[src/rtl/pc_fetch_reg_pkg.sv]
// Shared fetch-side definitions: reset/exception vectors and the fetch FSM state type.
package pc_fetch_reg_pkg;

  localparam logic [31:0] RESET_VEC  = 32'hBFC0_0000;
  localparam logic [31:0] EX_VEC     = 32'hBFC0_0380;
  localparam logic [31:0] INST_BYTES = 32'd4;

  typedef enum logic [1:0] {
    StReq,
    StWait,
    StHold
  } fetch_state_e;

endpackage

[src/rtl/pc_redirect_buf.sv]
// Redirect buffer: remembers a pending exception target and whether the in-flight fetch is cancelled.
module pc_redirect_buf (
  input  logic        clk,
  input  logic        rst,
  input  logic        load_i,
  input  logic [31:0] target_i,
  input  logic        arm_i,
  input  logic        clear_i,
  output logic        cancel_o,
  output logic        full_o,
  output logic [31:0] target_o
);

  logic        cancel_q, cancel_d;
  logic        full_q, full_d;
  logic [31:0] target_q, target_d;

  always_comb begin
    cancel_d = cancel_q;
    full_d   = full_q;
    target_d = target_q;
    if (clear_i) begin
      cancel_d = 1'b0;
      full_d   = 1'b0;
      target_d = '0;
    end else begin
      // A newer redirect always overwrites an older one.
      if (load_i) begin
        full_d   = 1'b1;
        target_d = target_i;
      end
      if (arm_i) begin
        cancel_d = 1'b1;
      end
    end
  end

  always_ff @(posedge clk) begin
    if (rst) begin
      cancel_q <= 1'b0;
      full_q   <= 1'b0;
      target_q <= '0;
    end else begin
      cancel_q <= cancel_d;
      full_q   <= full_d;
      target_q <= target_d;
    end
  end

  assign cancel_o = cancel_q;
  assign full_o   = full_q;
  assign target_o = target_q;

endmodule

[src/rtl/pc_fetch_reg.sv]
// Fetch-stage PC register and REQ/WAIT/HOLD instruction-port FSM with exception redirect.
// Optional PC_ALIGN_CHECK_EN adds fs_adel for misaligned fetch PCs.
module pc_fetch_reg
  import pc_fetch_reg_pkg::*;
(
`ifdef PC_ALIGN_CHECK_EN
  output logic        fs_adel,
`endif
  input  logic        clk,
  input  logic        rst,
  input  logic [31:0] npc,
  output logic [31:0] seq_pc,
  input  logic        ex_flush,
  input  logic [31:0] ex_target,
  output logic        inst_req,
  output logic [31:0] inst_addr,
  input  logic        inst_addr_ok,
  input  logic        inst_data_ok,
  input  logic [31:0] inst_rdata,
  input  logic        id_allowin,
  output logic        fs_valid,
  output logic [31:0] fs_pc,
  output logic [31:0] fs_inst,
  output logic [31:0] pc
);

  fetch_state_e state_q, state_d;
  logic [31:0]  pc_q, pc_d;
  logic         fs_valid_q, fs_valid_d;
  logic [31:0]  fs_pc_q, fs_pc_d;
  logic [31:0]  fs_inst_q, fs_inst_d;
  logic         misaligned;

  logic        buf_load, buf_arm, buf_clear;
  logic        buf_cancel, buf_full;
  logic [31:0] buf_target;

`ifdef PC_ALIGN_CHECK_EN
  logic fs_adel_q, fs_adel_d;
  assign misaligned = (pc_q[1:0] != 2'b00);
`else
  assign misaligned = 1'b0;
`endif

  pc_redirect_buf u_redirect_buf (
    .clk      (clk),
    .rst      (rst),
    .load_i   (buf_load),
    .target_i (ex_target),
    .arm_i    (buf_arm),
    .clear_i  (buf_clear),
    .cancel_o (buf_cancel),
    .full_o   (buf_full),
    .target_o (buf_target)
  );

  always_comb begin
    state_d    = state_q;
    pc_d       = pc_q;
    fs_valid_d = fs_valid_q;
    fs_pc_d    = fs_pc_q;
    fs_inst_d  = fs_inst_q;
    buf_load   = 1'b0;
    buf_arm    = 1'b0;
    buf_clear  = 1'b0;
`ifdef PC_ALIGN_CHECK_EN
    fs_adel_d  = fs_adel_q;
`endif
    unique case (state_q)
      StReq: begin
        if (misaligned) begin
          if (ex_flush) begin
            pc_d = ex_target;
          end else begin
            state_d    = StHold;
            fs_valid_d = 1'b1;
            fs_pc_d    = pc_q;
            fs_inst_d  = '0;
`ifdef PC_ALIGN_CHECK_EN
            fs_adel_d  = 1'b1;
`endif
          end
        end else if (inst_addr_ok) begin
          state_d  = StWait;
          buf_load = ex_flush;
          buf_arm  = ex_flush || buf_full;
        end else begin
          // Address is still pending, so it must stay stable; only remember the target.
          buf_load = ex_flush;
        end
      end
      StWait: begin
        if (inst_data_ok) begin
          if (buf_cancel || ex_flush) begin
            state_d   = StReq;
            pc_d      = ex_flush ? ex_target : buf_target;
            buf_clear = 1'b1;
          end else begin
            state_d    = StHold;
            fs_valid_d = 1'b1;
            fs_pc_d    = pc_q;
            fs_inst_d  = inst_rdata;
          end
        end else if (ex_flush) begin
          buf_load = 1'b1;
          buf_arm  = 1'b1;
        end
      end
      StHold: begin
        if (ex_flush || id_allowin) begin
          state_d    = StReq;
          fs_valid_d = 1'b0;
          pc_d       = ex_flush ? ex_target : npc;
`ifdef PC_ALIGN_CHECK_EN
          fs_adel_d  = 1'b0;
`endif
        end
      end
      default: state_d = StReq;
    endcase
  end

  always_ff @(posedge clk) begin
    if (rst) begin
      state_q    <= StReq;
      pc_q       <= RESET_VEC;
      fs_valid_q <= 1'b0;
      fs_pc_q    <= '0;
      fs_inst_q  <= '0;
`ifdef PC_ALIGN_CHECK_EN
      fs_adel_q  <= 1'b0;
`endif
    end else begin
      state_q    <= state_d;
      pc_q       <= pc_d;
      fs_valid_q <= fs_valid_d;
      fs_pc_q    <= fs_pc_d;
      fs_inst_q  <= fs_inst_d;
`ifdef PC_ALIGN_CHECK_EN
      fs_adel_q  <= fs_adel_d;
`endif
    end
  end

  assign inst_req  = !rst && (state_q == StReq) && !misaligned;
  assign inst_addr = pc_q;
  assign seq_pc    = pc_q + INST_BYTES;
  assign pc        = pc_q;
  assign fs_valid  = fs_valid_q;
  assign fs_pc     = fs_pc_q;
  assign fs_inst   = fs_inst_q;
`ifdef PC_ALIGN_CHECK_EN
  assign fs_adel   = fs_adel_q;
`endif

endmodule

[config.mk]
export PLATFORM = ihp-sg13g2
export DESIGN_NAME = pc_fetch_reg
export DESIGN_NICKNAME = d
export VERILOG_FILES = /design/src/rtl/pc_fetch_reg_pkg.sv /design/src/rtl/pc_redirect_buf.sv /design/src/rtl/pc_fetch_reg.sv
export SDC_FILE = /design/constraint.sdc
export NUM_CORES = 1
export LEC_CHECK = 0
export BUFFER_PORTS_ARGS = -buffer_cell sg13g2_buf_2
export CAP_MARGIN = 25
export CORE_MARGIN = 20
export CORE_UTILIZATION = 30
export DETAILED_ROUTE_END_ITERATION = 7
export PLACE_DENSITY = 0.56
export SYNTH_ARGS = -nofsm -noshare
export SYNTH_HDL_FRONTEND = slang
export SYNTH_SLANG_ARGS = --single-unit
[constraint.sdc]
create_clock -name clk -period 3.35 [get_ports clk]
set_input_delay 0.1675 -clock clk [delete_from_list [all_inputs] [get_ports clk]]
set_output_delay 0.1675 -clock clk [all_outputs]
set_load 0.03 [all_outputs]
==> results list, run 1 <==
- Detailed-placement wirelength estimate: 26820 um
- After layout, the worst path uses 63.76% of the clock period.
- Post-synth design cell area: 12700 um2
- Among all flip-flop cells after synthesis, the most frequent one is dfrbpq_1.
- The tree is rooted in a buf_8.
- Port buffering added 263 buffers.
- The area growth from synthesis to layout is 43.67%.
- Max-cap violations in this run came to 0.
* First-pass DRT Iterations: 4
* Initial standard-cell utilization of the core: 30.85%
- Entering global routing, the biggest net connects 17 pins.
- Number of well taps: 0
- The max-fanout violation count came to 1.
* Setup repair after global routing missed its margin: no
* Part of the Yosys area used for sequential elements: 51.31%
- The worst hold path was traced through 4 stages.
* Share of the core filled with cells in the final layout: 44.32%
- The first global-routing pass estimated 50570 um of wire.
* Maximum clock insertion buffer count: 3
- Measured along the y axis, the die boundary spans 245.7 um.
- Critical path fanouts, max: 8
- Failing checks: max-fanout violations
- The first routing iteration left 287 violations.
- The number of pins exceeding their max-slew limit in the final report is 0.
- Across the routed clock network, the largest skew measured is 5.522 ps.
- On the final layout, the worst hold slack is 56.10 ps.
* TritonCTS Buffers: 49
- The critical path is of the register to output port type.
- Antenna cell count: 0
* WL per Instance: 26.90 um
- Worst setup SP type: register
* Total number of vias: 6335
* Cell with the largest stage delay on the worst path: nand3_1
* Total wire length after detailed routing: 33700 um
* Via count of the first global-routing pass: 6906
- For this run, the slowest stage of the critical path takes 370 ps.
- Setup crit start: inst_addr[3]
- After synthesis, the mean cell area works out to 16.51 um2.
* Cell Rows: 53
- For this run, the number of Yosys warnings is 1.
- Counting cells, the worst reg-to-reg path comes to 7.
* Maximum ir drop on the vdd rail: 3844 uV
- Core outline area: 41160 um2
* Reg-to-reg critical path startpoint: state_q[0]
- The commonest cells after synthesis are nand2_1, dfrbpq_1, a21oi_1.
- Adding up every negative setup slack in the final design gives 0 ps.
* Overall global routing resource usage: 7.380%
- Setup repair bufs after CTS: 0
* Ratio of cells with drive above 1 in the final layout: 25.38%
- Hold Fails Final Rpt: 0
* Highest achievable clock rate: 468.1 MHz
- H-Tree Level Count: 5
* Antenna violations before repair: 0
- In the routed design, unresolved DRC markers number 0.
- Setup violations remaining at the end of the flow were counted as 0.
- The critical path goes through and4_1 > nand3_1 > nor2_2 > and4_1 > xor2_1 > buf_2.
- Library cells used by synthesis: 29
- Counting the fill cells in the layout gives 2493.
- Counting every instance in the synthesized netlist gives 769.
* Library cell occupying the most area in the post-synthesis netlist: dfrbpq_1
- CP Data Required Time: 3180 ps
* Gpl congestion: 0.5865
* Number of nets in the finished design: 1352
- Largest cells by area after synthesis: dfrbpq_1, nand2_1, mux2_1
- Critical path's most frequent cell: and4_1
* Outcome: complete, but fails checks
* Clock insertion delay at the later pin of the skew report: 370 ps
- In this run, synthesis produced a sequential element count of 133.
- Measured along the x axis, the die boundary spans 245.7 um.
* Top-level port count: 264
- Slew @ Worst Pin: 390.6 ps
* Overflow after GRT: 0
- Worst slew margin relative to its limit: 84.42%
* Clock tree from TritonCTS: done
* Die Outline Area: 60380 um2
- Top-count cell post-synth: nand2_1
* Static power due to leakage: 1551 nW
- The clock period could shrink to 2136 ps.
- At the worst endpoint, the arrival time is 1970 ps.
- Setup slack on the worst reg-to-reg path comes out at 1700 ps.
* PD cells: 254.3 nW/um2
* Via density per instance: 5.056
* Critical path endpoint category: output port
* Tightest Hold Check Type: primary input to register
- The startpoint identified for the worst hold timing path is inst_addr_ok.
- After clock tree synthesis, the clock-pin slew on the worst setup and hold paths is 30 ps.
- Number of nets still failing antenna checks after routing: 0
- Top-area cell type share of the netlist area: 51.31%
- Number of sinks handled by clock tree synthesis: 133
[kinds of logic after synthesis]
family	after synthesis	share of synthesized area, %
multiplexers	73	10.43
buffers and inverters	97	6.873
flip-flops	133	51.31
AO/OA/AOI/OAI	127	9.117
AND/OR/NAND/NOR	309	18.89
XOR/XNOR	29	3.315
other	1	0.05716
[timing repair]
action | in CTS | in global routing
endpoints found under the hold margin | 66 | 0
hold buffers | 65 | 0
gates resized for setup | 0 | 0
[critical path, delay by kind of cell, from the launching register on]
kind,cells,cell delay (ps)
XOR/XNOR,1,100
AND/OR/NAND/NOR,4,1100
flip-flops,1,260
buffers and inverters,1,130
[final timing paths]
kind                 to
max          seq_pc[20]
min          state_q[0]
max reg2reg  fs_inst[9]
min reg2reg    fs_pc[1]
[power by group]
group | internal [mW] | switching (mW)
registers | 2.20 | 0.0306
clock network | 1.42 | 0.594
logic | 0.185 | 0.204
total | 3.81 | 0.829
[layout by cell type, fill, tap and decap left out, types with 2 or more instances in the layout]
cell           netlist  layout
mux2_1              73      73
nor2_1               8       8
buf_16               0      16
dfrbpq_1           133     133
or2_1               11      11
nand2b_1             3       3
and2_1               3       3
nor2b_1              4       4
xor2_1               9       9
buf_2               18     264
a21oi_1            124     124
nor3_1               2       2
o21ai_1              2       2
nand4_1              3       3
tiehi                1     133
buf_8                7      33
inv_1                4       9
buf_1               64      62
nand2_1            253     253
and3_1               3       3
xnor2_1             20      20
nand3_1             10      10
dlygate4sd3_1        0      65
and4_1               4       4
[per-stage QoR]
step	instance area [um2]	power, mW	instances	setup WS, ps
2_1_floorplan	13660	2.471	901	1808
5_1_grt	18240	4.791	1253	1023
4_1_cts	18240	4.675	1253	1147
3_3_place_gp	15650	2.596	1134	1561
6_report	18240	4.638	1253	1214
3_5_place_dp	15650	2.596	1134	1487
[cell type report]
cell class | count | area [um2] | share of cell area, %
Timing Repair Buffer | 391 | 3906 | 21.41
Tie cell | 133 | 965.3 | 5.291
Clock buffer | 49 | 1504 | 8.245
Sequential cell | 133 | 6516 | 35.72
Inverter | 4 | 21.77 | 0.1194
Multi-Input combinational cell | 538 | 5302 | 29.06
Clock inverter | 5 | 27.22 | 0.1492
[sequential cells by signal, summed over array words and instances, names as in the netlist]
register	flops
u_redirect_buf.full_o	1
u_redirect_buf.target_o	32
fs_pc	32
inst_addr	32
fs_inst	32
state_q	2
u_redirect_buf.cancel_o	1
fs_valid	1
[routing by layer]
layer / routed length, um / track usage, % / share of wire [%] / up-vias
Metal4: 294 / 0 / 0.87 / 2
Metal1: - / - / - / 3434
Metal5: 9 / 0 / 0.027 / -
Metal2: 18650 / 18.60 / 55 / 2869
Metal3: 14750 / 11.64 / 44 / 30
Note: power is estimated with default switching activity, not from simulation.
==> inputs of run 2 (changes only) <==
==> constraint.sdc (replaced) <==
create_clock -name clk -period 2.13 [get_ports clk]
set_input_delay 0.1065 -clock clk [delete_from_list [all_inputs] [get_ports clk]]
set_output_delay 0.1065 -clock clk [all_outputs]
set_load 0.03 [all_outputs]
==> results list, run 2 (synthesized netlist as in run 1, its figures left out) <==
* Cells traversed along the worst timing path: and2_1 > nand4_1 > nor4_2 > nand3_1 > xnor2_1 > buf_2
- The die covers 60380 um2.
* Via density per instance: 5.054
- The initial antenna violation count is 0.
- Cell area after layout: 18390 um2
- During I/O placement, the number of pins put on the boundary was 264.
* Most common cell after layout, fill and taps aside: buf_2
- Total negative slack for setup checks: 0 ps
- Final worst clock skew: 4.950 ps
- For this configuration, the core starts out at a cell density of 30.85%.
- Count of buffer and inverter cells on the critical path: 1
- For this run, the share of the core covered by cells in the final layout is 44.69%.
- Maximum clock insertion buffer count: 3
- In the routed design, unresolved DRC markers number 0.
- The congestion estimate from routability-driven global placement came to 0.5875.
- Critical path fanouts, max: 6
* Static power due to leakage: 1536 nW
- In this run, CTS created clock tree buffers numbering 49.
- Entering global routing, the biggest net connects 17 pins.
* Number of pins exceeding their max-slew limit in the final report: 0
- Cell with the largest stage delay on the worst path: dfrbpq_1
- PD cells: 398.3 nW/um2
- Switching power total: 1.327 mW
- Global routing consumed, over all layers together, 7.587% of the routing resources.
- For the pin with the worst max-slew slack, the measured transition is 292.1 ps.
* Reg-to-reg critical path startpoint: state_q[0]
- After detailed placement, the total cell area comes to 15720 um2.
* Critical path class: register to output port
- Final Cycle Share: 85.91%
* Terminus of the critical flop-to-flop path: fs_pc[7]
- The most critical setup path has its startpoint at inst_addr[17].
* Worst setup SP type: register
- Outcome: complete, but fails checks
- Cell Rows: 53
- Measured along the y axis, the die boundary spans 245.7 um.
* Failing checks: max-fanout violations
- Clock root cell: buf_8
- First DRT Iteration DRCs: 257
* Pins over their fanout limit: 1
* Most used cells in the layout excluding fill and tap cells: buf_2, nand2_1, dfrbpq_1, tiehi, a21oi_1
- WL per Instance: 27.19 um
- The most critical setup path has its endpoint at seq_pc[31].
* Relative contribution of the clock network to total power: 43.5%
- After clock tree synthesis, the clock-pin slew on the worst setup and hold paths is 20 ps.
- Setup repair after global routing missed its margin: no
- Number of logic stages on the critical path including buffering: 6
* Sequential cell fraction of total power: 48.0%
- Minimum clock period: 1830 ps
- The tool flagged a number of max-cap violations equal to 0.
- Clock insertion delay at the later pin of the skew report: 370 ps
- Placement-stage worst setup slack: 392.6 ps
* Overflow after GRT: 0
* Logic depth of the worst register-to-register path: 6
- Total design power: 7.326 mW
* Worst slew margin relative to its limit: 88.35%
- In this run the horizontal extent of the chip is 245.7 um.
- Antenna cell count: 0
- The detail route stage leaves a number of antenna-violating nets equal to 0.
- Summing over every cut layer, the via total after detailed routing is 6408.
- Ratio of cells with drive above 1 in the final layout: 25.47%
- Total wire length after detailed routing: 34480 um
- VDD sags by at most 9745 uV.
- Number of buffers inserted by port buffering: 263
* Via count of the first global-routing pass: 6995
- Once layout is complete, the cells apart from fillers number 1268.
- The worst path meets setup with 300.1 ps of slack.
* R2R Setup Slk: 690 ps
- Number of cells in the design after placement: 1143
- Clock tree from TritonCTS: done
- Net switching is 18.12% of the power.
- On the final layout, the worst hold slack is 41.94 ps.
- Cell-internal power: 5.997 mW
* First-pass DRT Iterations: 4
* Tightest Hold Check Type: primary input to register
- Number of sinks handled by clock tree synthesis: 133
* Filler Cell Count: 2533
- For the worst setup path, the data required time is 2020 ps.
- Once the clock tree was built, the resizer swapped 0 gates to a different size.
- The worst hold path passes through 3 cells.
- Cell family with most CP delay: simple AND/OR/NAND/NOR gates
* Arr. time, crit path: 1720 ps
- Setup violations remaining at the end of the flow were counted as 0.
- In this design, the stage delay of the slowest critical-path cell is 280 ps.
- Number of nets in the finished design: 1367
- Highest achievable clock rate: 546.5 MHz
- H-Tree Level Count: 5
- STA classifies the critical path endpoint as an output port.
- Area growth from synthesis to layout: 44.86%
- Detailed-placement wirelength estimate: 27760 um
* Core outline area: 41160 um2
- Part of the power in combinational logic: 8.5%
* Hold Fails Final Rpt: 0
- The first global-routing pass estimated 51680 um of wire.
- Number of well taps: 0
run 2: changes by cell type in the layout (fill, tap and decap cells not counted), sizes merged:
| cell | change |
|---|---|
| buf | +12 |
| dlygate4sd3 | +3 |
run 2: how the worst min path moves through the flow:
| stage | from | to |
|---|---|---|
| after global placement | inst_rdata[5] | fs_inst[5] |
| final | rst | state_q[1] |
| after CTS | rst | state_q[1] |
| after floorplan | ex_target[0] | u_redirect_buf.target_o[0] |
| after detailed placement | inst_rdata[6] | fs_inst[6] |
| after global routing | rst | state_q[1] |
run 2: tightest hold or removal path, cell delays in order:
cell	delay (ps)
buf_2	60
buf_1	150
a21oi_1	60
run 2: cell type report:
| cell class | count | area [um2] | area share (%) |
|---|---|---|---|
| clock buffers | 49 | 1504 | 8.178 |
| tie cells | 133 | 965.3 | 5.248 |
| clock inverters | 5 | 27.22 | 0.1480 |
| inverters | 4 | 21.77 | 0.1184 |
| multi-input cells | 538 | 5302 | 28.83 |
| flip-flops and latches | 133 | 6516 | 35.42 |
| repair buffers | 406 | 4057 | 22.06 |
run 2: metal layers:
metal   vias up  global-route usage [%]  routed length (um)
Metal5        -                       0                   0
Metal4        0                       0                 250
Metal3       34                   12.15               15270
Metal2     2910                   18.90               18960
Metal1     3464                       -                   -
run 2: power groups by stage:
stage	sequential, mW	clock (mW)	combinational (mW)
2_1_floorplan	3.56	0	0.325
3_3_place_gp	3.54	0	0.548
3_5_place_dp	3.54	0	0.548
4_1_cts	3.52	3.24	0.629
5_1_grt	3.52	3.36	0.685
6_report	3.52	3.18	0.626
run 2: what timing repair did:
| item | in CTS | in global routing |
|---|---|---|
| setup endpoints to repair | 1 | 0 |
| setup buffers | 3 | 0 |
| hold buffers | 68 | 0 |
| endpoints found under the hold margin | 65 | 0 |
==> inputs of run 3 (changes only) <==
--- a/config.mk
+++ b/config.mk
@@ -7,10 +7,12 @@
 export LEC_CHECK = 0
 export BUFFER_PORTS_ARGS = -buffer_cell sg13g2_buf_2
 export CAP_MARGIN = 25
+export CELL_PAD_IN_SITES_DETAIL_PLACEMENT = 2
+export CELL_PAD_IN_SITES_GLOBAL_PLACEMENT = 2
 export CORE_MARGIN = 20
 export CORE_UTILIZATION = 30
 export DETAILED_ROUTE_END_ITERATION = 7
-export PLACE_DENSITY = 0.56
+export PLACE_DENSITY = 0.8
 export SYNTH_ARGS = -nofsm -noshare
 export SYNTH_HDL_FRONTEND = slang
 export SYNTH_SLANG_ARGS = --single-unit
==> results list, run 3 (synthesized netlist as in run 1, its figures left out) <==
* Critical path fanouts, max: 8
- Summed over all cells, the static leakage comes to 1520 nW.
- Registers are responsible for 47.9% of the overall power.
* Gpl congestion: 0.5978
- After filler insertion, the fill cell instance count of the layout stands at 2710.
- Worst hold path startpoint: rst
- Summed over all nets, wire length on Metal4 after detailed routing comes to 156 um.
* Highest achievable clock rate: 522.9 MHz
- Minimum clock period: 1912 ps
* Hold Fails Final Rpt: 0
- Number of nets in the finished design: 1367
- The internal portion of the total power is 5.995 mW.
* Switching part of the total power: 18.26%
- The slowest stage of the critical path is the and4_1 cell.
- The cell sitting at the root of the clock tree is a buf_8.
* Number of well taps: 0
* Count of buffer and inverter cells on the critical path: 3
- Setup total negative slack on the finished layout was measured at 0 ps.
- Timing analysis after detailed placement gives a worst setup slack of 401.6 ps.
- Pin placement for this block handled 264 I/O pins.
* Chip Height: 245.7 um
- Overall global routing resource usage: 8.478%
* Worst setup SP type: register
- Final-report setup violation count: 0
- Setup crit start: inst_addr[3]
- From left edge to right edge, the die measures 245.7 um.
- Switching power total: 1.340 mW
- Multi-input gate area in the final layout: 5302 um2
* Routed length on Metal2: 22220 um
- Part of the power in combinational logic: 8.8%
* First-pass GRT wire length: 58050 um
- Arr. time, crit path: 1810 ps
- Antenna cell count: 0
- The critical path is of the register to output port type.
- From synthesis to final layout, the design area changed by 44.87%.
- The number of pins exceeding their max-slew limit in the final report came to 0.
- Cell area after layout: 18390 um2
- Summed over all nets, wire length on Metal3 after detailed routing comes to 16530 um.
- H-Tree Level Count: 5
- The total area inside the core boundary comes to 41160 um2.
- Post-DP Area: 15760 um2
* Number of nets still failing antenna checks after routing: 0
* Ratio of cells with drive above 1 in the final layout: 25.47%
- Initial standard-cell utilization of the core: 30.85%
- WL per Instance: 30.68 um
* Cells traversed along the worst timing path: and4_1 > nand3_1 > buf_4 > buf_1 > nor4_2 > nand3_1 > xnor2_1 > buf_2
- By instance count, the cell type seen most on the critical path is nand3_1.
* Worst Hold Margin: 69.59 ps
- First DRT Iteration DRCs: 192
* Number of buffers inserted by port buffering: 263
* Cell Rows: 53
- Die Outline Area: 60380 um2
* PD cells: 398.8 nW/um2
- DRC: 0
- Via density per instance: 5.166
* Outcome: complete, but fails checks
* Maximum ir drop on the vdd rail: 11540 uV
- Most used cells in the layout excluding fill and tap cells: buf_2, nand2_1, dfrbpq_1, tiehi, a21oi_1
- Once detailed placement completed, the half-perimeter wirelength came to 30230 um.
- STA classifies the critical path endpoint as an output port.
- Max-Cap Viols: 0
- Clock tree from TritonCTS: done
* Pin count of the biggest net entering global routing: 17
- Setup repair after global routing missed its margin: no
- The worst register-to-register path begins at state_q[1].
- Leaving out fill and tap cells, the most frequent cell in the layout is buf_2.
* Number of sinks handled by clock tree synthesis: 133
- Final worst clock skew: 5.228 ps
- TritonCTS Buffers: 49
- Setup slack closes at 217.7 ps.
- Overflow after GRT: 0
- After clock tree synthesis, the repair step resized 0 gates.
* Tightest Hold Check Type: primary input to register
* Worst slew margin relative to its limit: 85.13%
- The clock network accounts for 43.3% of the total power.
- First-pass DRT Iterations: 4
- Maximum clock insertion buffer count: 3
* Slew @ Worst Pin: 373.0 ps
- Cell family with most CP delay: simple AND/OR/NAND/NOR gates
- Final Cycle Share: 89.78%
- Failing checks: max-fanout violations
- Antenna violations before repair: 0
- Storage cell area: 6516 um2
- For the worst setup path, the data required time is 2020 ps.
- On the worst path, the slowest cell contributes a delay of 270 ps.
- Total number of vias: 6550
- Clock insertion delay at the later pin of the skew report: 370 ps
* Total wire length after detailed routing: 38900 um
* Pins over their fanout limit: 1
- The via count of the first global-routing pass was 7485.
- Clock slew seen by the registers of the worst setup and hold paths: 20 ps
==> run 3: cell count changes in the layout (fill, tap and decap cells not counted), sizes merged <==
cell | before | now
buf | 387 | 389
dlygate4sd3 | 68 | 66
==> run 3: final cells by class <==
type / instances / share of cell area (%)
clock buffer: 49 / 8.177
timing repair buffer: 406 / 22.07
inverter: 4 / 0.1184
multi-input combinational: 538 / 28.82
tie: 133 / 5.248
sequential: 133 / 35.42
clock inverter: 5 / 0.1480
==> run 3: what timing repair did <==
item | in CTS | in global routing
hold buffers | 66 | 0
endpoints found under the setup margin | 0 | 12
setup buffers | 0 | 3
endpoints found under the hold margin | 65 | 0
==> run 3: final timing paths <==
check | to | slack (ps) | depth (start not counted)
min | inst_addr[19] | 70 | 3
min reg2reg | fs_pc[12] | 300 | 2
max reg2reg | inst_addr[11] | 590 | 7
max | seq_pc[31] | 220 | 8
==> run 3: power groups by stage <==
stage / Combinational [mW] / Clock (mW) / Sequential (mW)
after floorplan: 0.325 / 0 / 3.56
after global placement: 0.554 / 0 / 3.54
after global routing: 0.701 / 3.36 / 3.52
final: 0.643 / 3.18 / 3.52
after CTS: 0.643 / 3.23 / 3.52
after detailed placement: 0.563 / 0 / 3.54
==> run 3: layer usage <==
metal / track usage (%) / part of all wire (%) / vias up
Metal3: 12.96 / 42 / 25
Metal4: 0 / 0.40 / 0
Metal1: - / - / 3461
Metal5: 0 / 0 / -
Metal2: 21.91 / 57 / 3064
==> run 3: tightest hold or removal path, cell delays in order <==
cell and delay (ps):
buf_2 80, buf_1 150, a21oi_1 60
==> run 3: per-stage QoR <==
stage                     cells  total power [mW]  utilization (%)
after floorplan             901             3.886                -
after global placement     1145             4.095            38.28
after detailed placement   1145             4.107            38.28
after CTS                  1265             7.389            44.62
after global routing       1268             7.586            44.69
final                      1268             7.337            44.69
